$ cat src/rtl/pipe_hazard_ctrl_pkg.sv
// Shared processor package for the pipeline hazard controller.
// Holds the register-specifier width and the action/state encoding that is
// reported on the controller's registered state output.
package pipe_hazard_ctrl_pkg;

  localparam int REG_ADDR_WIDTH = 4;

  // Action selected each cycle; also the value registered on `state`.
  typedef enum logic [2:0] {
    ACT_RUN        = 3'd0,
    ACT_DMEM_WAIT  = 3'd1,
    ACT_REDIRECT   = 3'd2,
    ACT_LOAD_STALL = 3'd3,
    ACT_IMEM_WAIT  = 3'd4
  } action_e;

endpackage

$ cat src/rtl/pipe_hazard_ctrl_sat_counter.sv
// sat_counter: saturating up-counter used for the performance counters.
// Ports:
//   clk    - clock, rising edge
//   clr    - synchronous clear (wins over inc)
//   inc    - increment by one this cycle, holds at all-ones
//   count  - current count
module sat_counter #(
  parameter int WIDTH = 32
) (
  input  logic             clk,
  input  logic             clr,
  input  logic             inc,
  output logic [WIDTH-1:0] count
);

  always_ff @(posedge clk) begin
    if (clr) begin
      count <= '0;
    end else if (inc && (count != {WIDTH{1'b1}})) begin
      count <= count + 1'b1;
    end
  end

endmodule

$ cat src/rtl/pipe_hazard_ctrl.sv
// pipe_hazard_ctrl: in-order pipeline hazard controller.
// Chooses one action per cycle (data-memory wait, redirect, load-use stall,
// fetch wait, run) and drives PC enable plus IF/ID and ID/EX latch
// stall/flush controls combinationally. Registers the chosen action on
// `state`, keeps stall/flush performance counters and a sticky data-memory
// timeout flag.
// Ports:
//   clk, reset                    - clock, synchronous active-high reset
//   id_valid, id_rs1/2, id_use_*  - ID stage instruction and sources
//   ex_is_load, ex_rd             - EX stage load and destination
//   ex_redirect                   - taken branch/jump resolved in EX
//   imem_ready                    - fetch data valid
//   dmem_req, dmem_ready          - MEM stage access outstanding / completing
//   pc_en                         - PC write enable
//   if_stall, if_flush            - IF/ID latch controls
//   id_stall, id_flush            - ID/EX latch controls
//   state                         - action selected in the previous cycle
//   stall_count, flush_count      - saturating performance counters
//   mem_timeout                   - sticky data-memory timeout error
module pipe_hazard_ctrl
  import pipe_hazard_ctrl_pkg::*;
#(
  parameter int REG_ADDR_WIDTH = pipe_hazard_ctrl_pkg::REG_ADDR_WIDTH,
  parameter int COUNT_WIDTH    = 32,
  parameter int TIMEOUT        = 255
) (
  input  logic                      clk,
  input  logic                      reset,
  input  logic                      id_valid,
  input  logic [REG_ADDR_WIDTH-1:0] id_rs1,
  input  logic [REG_ADDR_WIDTH-1:0] id_rs2,
  input  logic                      id_use_rs1,
  input  logic                      id_use_rs2,
  input  logic                      ex_is_load,
  input  logic [REG_ADDR_WIDTH-1:0] ex_rd,
  input  logic                      ex_redirect,
  input  logic                      imem_ready,
  input  logic                      dmem_req,
  input  logic                      dmem_ready,
  output logic                      pc_en,
  output logic                      if_stall,
  output logic                      if_flush,
  output logic                      id_stall,
  output logic                      id_flush,
  output logic [2:0]                state,
  output logic [COUNT_WIDTH-1:0]    stall_count,
  output logic [COUNT_WIDTH-1:0]    flush_count,
  output logic                      mem_timeout
);

  logic    hazard;
  action_e act;
  action_e state_q;
  logic [7:0] wait_cnt;
  logic [7:0] wait_nxt;

  // Register x0 is hardwired to zero, so a load targeting it never blocks.
  assign hazard = id_valid && ex_is_load && (ex_rd != '0) &&
                  ((id_use_rs1 && (id_rs1 == ex_rd)) ||
                   (id_use_rs2 && (id_rs2 == ex_rd)));

  // Data-memory wait has top priority: EX is frozen, so a redirect seen
  // there is replayed once the wait ends.
  always_comb begin
    if (dmem_req && !dmem_ready) act = ACT_DMEM_WAIT;
    else if (ex_redirect)        act = ACT_REDIRECT;
    else if (hazard)             act = ACT_LOAD_STALL;
    else if (!imem_ready)        act = ACT_IMEM_WAIT;
    else                         act = ACT_RUN;
  end

  always_comb begin
    pc_en    = 1'b1;
    if_stall = 1'b0;
    if_flush = 1'b0;
    id_stall = 1'b0;
    id_flush = 1'b0;
    if (reset) begin
      // Hold the front end empty while in reset.
      pc_en    = 1'b0;
      if_flush = 1'b1;
      id_flush = 1'b1;
    end else begin
      unique case (act)
        ACT_DMEM_WAIT: begin
          pc_en    = 1'b0;
          if_stall = 1'b1;
          id_stall = 1'b1;
        end
        ACT_REDIRECT: begin
          if_flush = 1'b1;
          id_flush = 1'b1;
        end
        ACT_LOAD_STALL: begin
          pc_en    = 1'b0;
          if_stall = 1'b1;
          id_flush = 1'b1;
        end
        ACT_IMEM_WAIT: begin
          pc_en    = 1'b0;
          if_flush = 1'b1;
        end
        default: begin
          pc_en = 1'b1;
        end
      endcase
    end
  end

  assign wait_nxt = (wait_cnt == 8'hFF) ? 8'hFF : wait_cnt + 8'd1;

  always_ff @(posedge clk) begin
    if (reset) begin
      state_q     <= ACT_RUN;
      wait_cnt    <= 8'd0;
      mem_timeout <= 1'b0;
    end else begin
      state_q <= act;
      if (act == ACT_DMEM_WAIT) begin
        wait_cnt <= wait_nxt;
        // Flag on the same edge the count reaches the limit.
        if (int'(wait_nxt) >= TIMEOUT) mem_timeout <= 1'b1;
      end else begin
        wait_cnt <= 8'd0;
      end
    end
  end

  assign state = state_q;

  sat_counter #(.WIDTH(COUNT_WIDTH)) u_stall_cnt (
    .clk   (clk),
    .clr   (reset),
    .inc   (!pc_en),
    .count (stall_count)
  );

  sat_counter #(.WIDTH(COUNT_WIDTH)) u_flush_cnt (
    .clk   (clk),
    .clr   (reset),
    .inc   (act == ACT_REDIRECT),
    .count (flush_count)
  );

endmodule

$ cat config.mk
export PLATFORM = asap7
export DESIGN_NAME = pipe_hazard_ctrl
export DESIGN_NICKNAME = d
export VERILOG_FILES = /design/src/rtl/pipe_hazard_ctrl_pkg.sv /design/src/rtl/pipe_hazard_ctrl_sat_counter.sv /design/src/rtl/pipe_hazard_ctrl.sv
export SDC_FILE = /design/constraint.sdc
export NUM_CORES = 1
export LEC_CHECK = 0
export BUFFER_PORTS_ARGS = -buffer_cell BUFx2_ASAP7_75t_R
export CORE_MARGIN = 1
export CORE_UTILIZATION = 60
export CORNER = WC
export DETAILED_ROUTE_END_ITERATION = 16
export GPL_TIMING_DRIVEN = 0
export PLACE_DENSITY = 0.93
export SLEW_MARGIN = 5
export SYNTH_ARGS = -nofsm -noshare
export SYNTH_HDL_FRONTEND = slang
export SYNTH_HIERARCHICAL = 1
export SYNTH_MINIMUM_KEEP_SIZE = 0
export SYNTH_SLANG_ARGS = --single-unit
$ cat constraint.sdc
# times in ps, capacitances in fF
create_clock -name clk -period 1360 [get_ports clk]
set_clock_uncertainty 5 [all_clocks]
set_input_delay 204 -clock clk [delete_from_list [all_inputs] [get_ports clk]]
set_output_delay 204 -clock clk [all_outputs]
set_load 1 [all_outputs]
== Yosys cells after proc, flatten, opt, wreduce, memory -nomap -nowiden ==
Index checks and enable logic that the tools add are counted.

* Add/subtract/negate cells: 3
* $mul: 0
* Div/mod/pow operators: 0
* Order comparisons: 1
* Eq/ne operators: 9
* Shift-type cells: 0
* Mux-type cells: 15
* Bitwise gates (word level): 1
* Reduce and logical (&&, ||, !) cells: 18

{| class="wikitable"
|+ Operators by type and width
! operator !! count
|-
| adder 32 x 1 -> 32 bit, second input constant || 2
|-
| != test 32 bit, second input constant || 2
|-
| two-way mux 3 bit || 4
|-
| two-way mux 1 bit || 10
|-
| adder 8 x 1 -> 8 bit, second input constant || 1
|-
| equality test 4 bit || 2
|-
| equality test 8 bit, second input constant || 1
|-
| greater-or-equal comparator 8 bit, second input constant || 1
|-
| logical AND 1 bit || 8
|-
| two-way mux 8 bit || 1
|-
| OR reduction 2 bit || 4
|-
| equality test 3 x 2 -> 1 bit, second input constant || 2
|-
| nonzero test 4 bit || 1
|-
| equality test 3 x 1 -> 1 bit, second input constant || 1
|-
| equality test 3 bit, second input constant || 1
|-
| OR reduction 3 bit || 1
|-
| logical NOT 1 bit || 2
|-
| AND reduction 2 bit || 1
|-
| logical OR 1 bit || 1
|-
| inverter 1 bit || 1
|}

* Register bits after elaboration: 76
* Bits in latches: 0
* RAM bits: 0
* Memory bits (read-only): 0
* Input bits: 22
* Logic and storage cells: 52
* Memories: 0

== Depth between registers and ports, before layout ==
Gate-level depths: netlist (run 1).

* Depth after elaboration: 13
* Mapped depth: 11
* Gate-level depth less buffers: 9

== By module ==
Netlist (run 1), hierarchy kept.

{| class="wikitable"
|+ Modules (own cells, without submodules)
! module !! instances !! cells each !! area an instance (um^2) !! seq. area each (um^2)
|-
| sat_counter || 2 || 206 || 25.850 || 9.331
|-
| pipe_hazard_ctrl || 1 || 88 || 10.979 || 3.499
|}

== Least setup slack after synthesis (run 1) ==
No wires, ideal clock.

* Path kind: input to register
* From: input ex_rd[0]
* To: register u_stall_cnt.count[20]
* Arrival time: 681.1 ps
* Path slack: 665.4 ps
* Cell stages on the path: 11
* Buffers on the path: 2
* Cells stage by stage: XNOR2x2 > OA211x2 > AND4x1 > OR2x2 > BUFx3 > OA21x2 > AND5x1 > OAI21x1 > OR3x1 > OA211x2 > BUFx2

* Longest elaborated chain between the ends: 13
* Elaborated cells between the ends (all ways): 19

{| class="wikitable"
|+ RTL lines
! item !! RTL line !! text
|-
| start: declaration || pipe_hazard_ctrl.sv:35 || <nowiki>input logic [REG_ADDR_WIDTH-1:0] ex_rd,</nowiki>
|-
| equality test 4 bit, on equally long branches || pipe_hazard_ctrl.sv:59, pipe_hazard_ctrl.sv:60 ||
|-
| logical AND 1 bit, on equally long branches || pipe_hazard_ctrl.sv:59, pipe_hazard_ctrl.sv:60 ||
|-
| logical OR 1 bit || pipe_hazard_ctrl.sv:59 || <nowiki>((id_use_rs1 && (id_rs1 == ex_rd)) ||</nowiki>
|-
| logical AND 1 bit (*) || pipe_hazard_ctrl.sv:58 || <nowiki>assign hazard = id_valid && ex_is_load && (ex_rd != '0) &&</nowiki>
|-
| two-way mux 3 bit (*) || pipe_hazard_ctrl.sv:67 || <nowiki>else if (hazard) act = ACT_LOAD_STALL;</nowiki>
|-
| two-way mux 3 bit (*) || pipe_hazard_ctrl.sv:66 || <nowiki>else if (ex_redirect) act = ACT_REDIRECT;</nowiki>
|-
| two-way mux 3 bit (*) || pipe_hazard_ctrl.sv:65 || <nowiki>if (dmem_req && !dmem_ready) act = ACT_DMEM_WAIT;</nowiki>
|-
| equality test 3 x 1 -> 1 bit (tied with other cells) || pipe_hazard_ctrl.sv:84 || <nowiki>unique case (act)</nowiki>
|-
| OR reduction 3 bit (no source line) (*) || -- ||
|-
| two-way mux 1 bit (*) || pipe_hazard_ctrl.sv:84 ||
|-
| two-way mux 1 bit (*) || pipe_hazard_ctrl.sv:78 || <nowiki>if (reset) begin</nowiki>
|-
| logical NOT 1 bit (*) || pipe_hazard_ctrl.sv:134 || <nowiki>.inc (!pc_en),</nowiki>
|-
| logical AND 1 bit (*) || pipe_hazard_ctrl_sat_counter.sv:19 || <nowiki>end else if (inc && (count != {WIDTH{1'b1}})) begin</nowiki>
|-
| end signal: assignment || pipe_hazard_ctrl_sat_counter.sv:20 || <nowiki>count <= count + 1'b1;</nowiki>
|-
| end: declaration || pipe_hazard_ctrl_sat_counter.sv:13 || <nowiki>output logic [WIDTH-1:0] count</nowiki>
|}

Every way passes the cells marked *; elsewhere a longest branch is shown, timed or not.
A chain may end at the register's enable or synchronous reset.

== Worst setup path in the final report (run 1) ==
* From: input ex_rd[0]
* To: output if_stall

* Longest elaborated chain between the ends: 11
* Elaborated cells between the ends (all ways): 16

{| class="wikitable"
|+ RTL lines
! item !! RTL line !! text
|-
| equality test 4 bit, on equally long branches || pipe_hazard_ctrl.sv:59, pipe_hazard_ctrl.sv:60 ||
|-
| logical AND 1 bit, on equally long branches || pipe_hazard_ctrl.sv:59, pipe_hazard_ctrl.sv:60 ||
|-
| logical OR 1 bit || pipe_hazard_ctrl.sv:59 ||
|-
| logical AND 1 bit (*) || pipe_hazard_ctrl.sv:58 ||
|-
| two-way mux 3 bit (*) || pipe_hazard_ctrl.sv:67 ||
|-
| two-way mux 3 bit (*) || pipe_hazard_ctrl.sv:66 ||
|-
| two-way mux 3 bit (*) || pipe_hazard_ctrl.sv:65 ||
|-
| equality test 3 x 1 -> 1 bit or equality test 3 x 2 -> 1 bit (tied branches) || pipe_hazard_ctrl.sv:84 ||
|-
| OR reduction 2 bit (no source line) (*) || -- ||
|-
| two-way mux 1 bit (*) || pipe_hazard_ctrl.sv:84 ||
|-
| two-way mux 1 bit (*) || pipe_hazard_ctrl.sv:78 ||
|-
| end: declaration || pipe_hazard_ctrl.sv:41 || <nowiki>output logic if_stall,</nowiki>
|}

Marked as above.

==> key figures, run 1 <==
Floorplan
  • Rows: 37
  • Core Region: 101 um^2
  • I/O pins: 95
  • Die Width: 12.2 um
  • DIE AREA: 149 um^2
  • Die height: 12.2 um
  • Initial Utilization: 0.618

Drt
  • WL M2: 451 um
  • Via count: 5095
  • Vias per cell: 7.48
  • Routed WL per cell: 1.95 um
  • DR WL M4: 184 um
  • Total Wirelength: 1330 um
  • M3 layer wire length in the routed design: 648 um
  • DRT Pass-1 Iters: 4
  • DRC: 0
  • Iteration-0 DRC Markers: 140
  • DRT antenna net count: 0

Clocking
  • Worst-Skew Late Latency: 98 ps
  • Maximum root-to-sink buffer count: 2
  • Post-CTS Setup Bufs: 0
  • PostCTS Resize Cnt: 0
  • Clock root buffer: BUFx2
  • Num Clock Sinks: 76
  • Reg clk slew, reported paths: 47 ps
  • CTS tree: built
  • Hold Buf Count CTS: 0
  • H-tree levels: 3
  • Num CTS Buffers: 9

Final layout
  • Number of inserted diodes: 0
  • Final std cells w/o fill: 681
  • FILL cells: 502
  • Layout cell share with drive strength beyond 1: 0.369
  • Layout area overhead: 16.2%
  • Nets: 626

GRT
  • Gr usage total: 0.110
  • Overflow after GRT: 0
  • Largest net degree at the start of global routing: 12
  • Vias in the first global route: 4810
  • Global-route wire length before repair: 2180 um

Timing
  • Slew HR: 0.677
  • Worst slew pin tran: 103 ps
  • Max Fclk: 1.39 GHz
  • Post-route setup slack: 643 ps
  • Setup TNS: 0 ps
  • RSZ-0062 raised after global routing: no
  • Slew Viols, Final: 0
  • Tcrit/Tclk final: 0.528
  • Hold Fails Final Rpt: 0
  • Setup violators final: 0
  • Post-route minimum period: 717 ps

Pwr
  • P_leak: 959 nW
  • Power density over cell area: 1250 mW/mm^2
  • Max VDD drop: 0.654 mV

Synthesis
  • Count leader, synth: INVx1
  • Mean Syn Cell Area: 0.125 um^2
  • FF+latch count, synth: 76
  • Area share of the largest cell type after synthesis: 0.354
  • Synthesized Nets: 522
  • Cell taking the most area after synthesis: DFFHQNx1
  • Synth area leaders: DFFHQNx1 (35%), INVx1 (6.3%), OR4x1 (5.7%), OR3x1 (4.6%), AOI211x1 (4.2%)
  • Post-synth top cells: INVx1 (90), DFFHQNx1 (76), OR4x1 (35)
  • Top_reg_cell synth: DFFHQNx1
  • Number of unique standard cell types used by synthesis: 35
  • Post-synth ARST share: 0
  • Ys Warns: 34
  • Synthesized netlist cell count: 500
  • Post-synthesis cell area: 62.7 um^2
  • Sequential fraction of the synthesis area: 0.354

Run status
  • Status: finished, final reports clean

Setup path
  • Worst Setup End Kind: primary output
  • Crit-path max FO: 6
  • CP startpoint kind: input port
  • Req. time, crit path: 1151 ps
  • CP arrival: 508 ps
  • CP Class: input port to primary output

Placement
  • Port Buffers: 93
  • Gpl congestion: 0.583
  • Pre-CTS setup slack: 599 ps
  • Hpwl dp: 1040 um
  • Dpl cells: 667

Flow run
  • Max-Cap Viols: 0

Worst hold path
  • Min-Delay Path Class: flip-flop to flip-flop
[layer usage]
metal | track usage | part of all wire | up-vias
M1 | - | - | 1972
M2 | 0.236 | 0.34 | 2647
M3 | 0.225 | 0.49 | 410
M4 | 0.0412 | 0.14 | 64
M5 | 0.0326 | 0.031 | 2
M6 | 0 | 0 | 0
M7 | 0 | 0 | -
[worst paths after layout]
check	startpoint	endpoint	slack, ps	cells past startpoint
min reg2reg	mem_timeout	mem_timeout	75	1
min	mem_timeout	mem_timeout	75	1
max reg2reg	u_flush_cnt/count[6]	u_flush_cnt/count[24]	828	6
max	ex_rd[0]	if_stall	643	8
[worst max-delay path: stages]
cell and delay [ps]:
BUFx2 28, XNOR2x2 54, OA211x2 55, AND4x1 30, OR2x2 35, BUFx3 36, AO21x1 35, BUFx2 30
[flip-flops by register name, indices dropped and copies added (netlist names)]
signal,count
u_stall_cnt/count,32
mem_timeout,1
wait_cnt,8
u_flush_cnt/count,32
state,3
[logic make-up (layout without fill, tap and decap cells)]
group / Yosys count / count (layout) / share of synthesized area
compound gates: 101 / 101 / 0.205
xor+xnor: 10 / 10 / 0.0256
buf+inv: 124 / 231 / 0.114
flops: 76 / 76 / 0.354
simple gates: 189 / 189 / 0.302
[cell usage in the layout, fill, tap and decap left out, drive strengths merged, types with 13 or more instances in the layout]
| cell type | netlist | final |
|---|---|---|
| AND3 | 24 | 24 |
| OAI21 | 18 | 18 |
| OR4 | 49 | 49 |
| OA211 | 18 | 18 |
| INV | 90 | 91 |
| OR2 | 14 | 14 |
| AOI211 | 15 | 15 |
| OR5 | 13 | 13 |
| BUF | 34 | 140 |
| AO21 | 23 | 23 |
| DFFHQN | 76 | 76 |
| NOR2 | 19 | 19 |
| OR3 | 35 | 35 |
[per-stage QoR]
| step | instance area (um^2) | power, mW | util | hold WS [ps] |
|---|---|---|---|---|
| after global routing | 72.9 | 0.0931 | 0.718 | 77.6 |
| after global placement | 71.6 | 0.0655 | 0.706 | 74.6 |
| after floorplan | 62.7 | 0.0629 | - | 71.3 |
| after detailed placement | 71.6 | 0.0656 | 0.706 | 75.9 |
| after CTS | 72.9 | 0.0908 | 0.718 | 75.4 |
| final | 72.9 | 0.0909 | 0.718 | 74.5 |
[final cells by class]
cell class | instances | area [um^2] | area share
Buffer | 34 | 3.21 | 0.0440
Clock buffer | 13 | 1.17 | 0.0160
Clock inverter | 1 | 0.0729 | 0.00100
Inverter | 90 | 3.94 | 0.0540
Multi-Input combinational cell | 300 | 33.4 | 0.458
Sequential cell | 76 | 22.2 | 0.304
Tap cell | 74 | 2.16 | 0.0296
Timing Repair Buffer | 93 | 6.78 | 0.0931
[power by group]
part | switching, mW | internal (mW)
registers | 0.000475 | 0.0523
logic | 0.00490 | 0.00480
clock network | 0.0170 | 0.0105
Power figures use the tool's default switching activity.
==> run 2: changes to the inputs <==
--- a/config.mk
+++ b/config.mk
@@ -7,11 +7,11 @@
 export LEC_CHECK = 0
 export BUFFER_PORTS_ARGS = -buffer_cell BUFx2_ASAP7_75t_R
 export CORE_MARGIN = 1
-export CORE_UTILIZATION = 60
+export CORE_UTILIZATION = 56
 export CORNER = WC
 export DETAILED_ROUTE_END_ITERATION = 16
 export GPL_TIMING_DRIVEN = 0
-export PLACE_DENSITY = 0.93
+export PLACE_DENSITY = 0.89
 export SLEW_MARGIN = 5
 export SYNTH_ARGS = -nofsm -noshare
 export SYNTH_HDL_FRONTEND = slang
==> constraint.sdc (replaced) <==
# times in ps, capacitances in fF
create_clock -name clk -period 750 [get_ports clk]
set_clock_uncertainty 5 [all_clocks]
set_input_delay 112.5 -clock clk [delete_from_list [all_inputs] [get_ports clk]]
set_output_delay 112.5 -clock clk [all_outputs]
set_load 1 [all_outputs]
==> key figures, run 2 (synthesis gave the netlist of run 1 again) <==
Timing
  • Post-route setup slack: 189 ps (was 643 ps)
  • Slew Viols, Final: 0 (unchanged)
  • Setup TNS: 0 ps (unchanged)
  • Post-route minimum period: 561 ps
  • Setup violators final: 0 (unchanged)
  • Hold Fails Final Rpt: 0 (unchanged)
  • Fin Hold WS: 28.1 ps (was 74.5 ps)
  • Slew HR: 0.678 (was 0.677)
  • RSZ-0062 raised after global routing: no (unchanged)
  • Worst slew pin tran: 103 ps (about the same)
  • Tcrit/Tclk final: 0.748
  • Max Fclk: 1.78 GHz

Final layout
  • Commonest non-fill, non-tap cells in the layout: BUFx2 (119), INVx1 (90), DFFHQNx1 (76) (unchanged)
  • Final std cells w/o fill: 685 (was 681)
  • Most common cell after layout, fill and taps aside: BUFx2 (unchanged)
  • Final Cell Area: 73.3 um^2 (was 72.9 um^2)
  • Number of inserted diodes: 0 (unchanged)
  • Layout cell share with drive strength beyond 1: 0.371 (was 0.369)
  • Regs by FF count: u_flush_cnt/count (32), u_stall_cnt/count (32), wait_cnt (8) (unchanged)
  • Layout area overhead: 16.9% (was 16.2%)
  • Area of the multi-input gates: 33.4 um^2 (unchanged)
  • Nets: 626 (unchanged)
  • Reg area: 22.2 um^2 (unchanged)
  • Final core occ: 0.678 (was 0.718)
  • FILL cells: 551 (was 502)

Worst hold path
  • Hold path cells: 2 (was 1)
  • Min-Delay Path Class: input port to flip-flop (was flip-flop to flip-flop)

Run status
  • Status: finished, final reports clean (unchanged)

GRT
  • Gr usage total: 0.102 (was 0.110)
  • Global-route wire length before repair: 2160 um (was 2180 um)
  • Vias in the first global route: 4686 (was 4810)
  • Overflow after GRT: 0 (unchanged)
  • Largest net degree at the start of global routing: 13 (was 12)

Floorplan
  • Die height: 12.6 um (was 12.2 um)
  • Rows: 38 (was 37)
  • Core Region: 108 um^2 (was 101 um^2)
  • DIE AREA: 158 um^2 (was 149 um^2)
  • Initial Utilization: 0.580 (was 0.618)
  • Die Width: 12.6 um (was 12.2 um)
  • I/O pins: 95 (unchanged)

Setup path
  • CP arrival: 656 ps (was 508 ps)
  • CP startpoint kind: input port (unchanged)
  • Critical path's largest stage delay: 69 ps (was 55 ps)
  • Worst R2R Path Depth: 6 (unchanged)
  • CP Class: input port to flip-flop (was input port to primary output)
  • Most used cell, CP: BUFx2 (unchanged)
  • Slowest CP cell: AND5x1 (was OA211x2)
  • Crit-path max FO: 7 (was 6)
  • Cells along the critical path: BUFx2 -> XNOR2x2 -> AND3x1 -> AND4x1 -> OR2x2 -> BUFx3 -> OA21x2 -> AND5x1 -> OAI21x1 -> OR3x1 -> OA211x2 -> BUFx2 (was BUFx2 -> XNOR2x2 -> OA211x2 -> AND4x1 -> OR2x2 -> BUFx3 -> AO21x1 -> BUFx2)
  • Worst Setup End Kind: flip-flop (was primary output)
  • Req. time, crit path: 845 ps (was 1151 ps)

Drt
  • Total Wirelength: 1340 um (was 1330 um)
  • WL M2: 491 um (was 451 um)
  • DRC: 0 (unchanged)
  • Vias per cell: 7.32 (was 7.48)
  • M3 layer wire length in the routed design: 646 um (was 648 um)
  • DRT antenna net count: 0 (unchanged)
  • Via count: 5011 (was 5095)
  • Iteration-0 DRC Markers: 135 (was 140)
  • DRT Pass-1 Iters: 4 (unchanged)
  • DR WL M4: 166 um (was 184 um)
  • Routed WL per cell: 1.96 um (was 1.95 um)

Clocking
  • Maximum root-to-sink buffer count: 2 (unchanged)
  • Num Clock Sinks: 76 (unchanged)
  • H-tree levels: 3 (unchanged)
  • Reg clk slew, reported paths: 61 ps (was 47 ps)
  • Worst-Skew Late Latency: 101 ps (was 98 ps)
  • Num CTS Buffers: 9 (unchanged)
  • Hold Buf Count CTS: 0 (unchanged)
  • Clock root buffer: BUFx2 (unchanged)
  • PostCTS Resize Cnt: 0 (unchanged)
  • Post-CTS Setup Bufs: 0 (unchanged)
  • CTS tree: built (unchanged)

Pwr
  • Overall power: 0.173 mW (was 0.0909 mW)
  • Max VDD drop: 1.05 mV (was 0.654 mV)
  • Power density over cell area: 2360 mW/mm^2 (was 1250 mW/mm^2)
  • P_leak: 967 nW (was 959 nW)

Placement
  • Port Buffers: 93 (unchanged)
  • Dpl cells: 669 (was 667)
  • Pre-CTS setup slack: 81.8 ps (was 599 ps)
  • Area post-placement: 71.7 um^2 (was 71.6 um^2)
  • Gpl congestion: 0.561 (was 0.583)
  • Hpwl dp: 1030 um (was 1040 um)

Flow run
  • Max-Cap Viols: 0 (unchanged)
## run 2: power by group
part	leakage [nW]	switching (mW)	internal [mW]
clock	26.2	0.0325	0.0263
sequential	192	0.000871	0.0949
combinational	748	0.00882	0.00870
## run 2: worst paths after layout
kind	start	endpoint	slack (ps)
worst min-delay path	reset	u_stall_cnt/count[27]	28
worst max-delay path	ex_rd[3]	u_stall_cnt/count[20]	189
worst max register to register	u_stall_cnt/count[6]	u_stall_cnt/count[24]	218
worst min register to register	mem_timeout	mem_timeout	74
## run 2: worst max-delay path: cells and delay by family
kind | cells | cell delay [ps]
XOR/XNOR | 1 | 45
AO/OA/AOI/OAI | 3 | 154
buffers and inverters | 3 | 97
AND/OR/NAND/NOR | 5 | 245
## run 2: layout make-up
cell class / count / share of cell area
clock inverters: 2 / 0.00199
inverters: 90 / 0.0537
multi-input cells: 300 / 0.455
well taps: 76 / 0.0302
flip-flops and latches: 76 / 0.302
clock buffers: 14 / 0.0199
repair buffers: 93 / 0.0925
plain buffers: 34 / 0.0438
## run 2: metal layers
layer,up-vias,part of all wire,track usage
M7,-,0,0
M6,0,0,0
M5,0,0.028,0.0361
M4,56,0.12,0.0357
M3,373,0.48,0.203
M2,2608,0.37,0.225
M1,1974,-,-
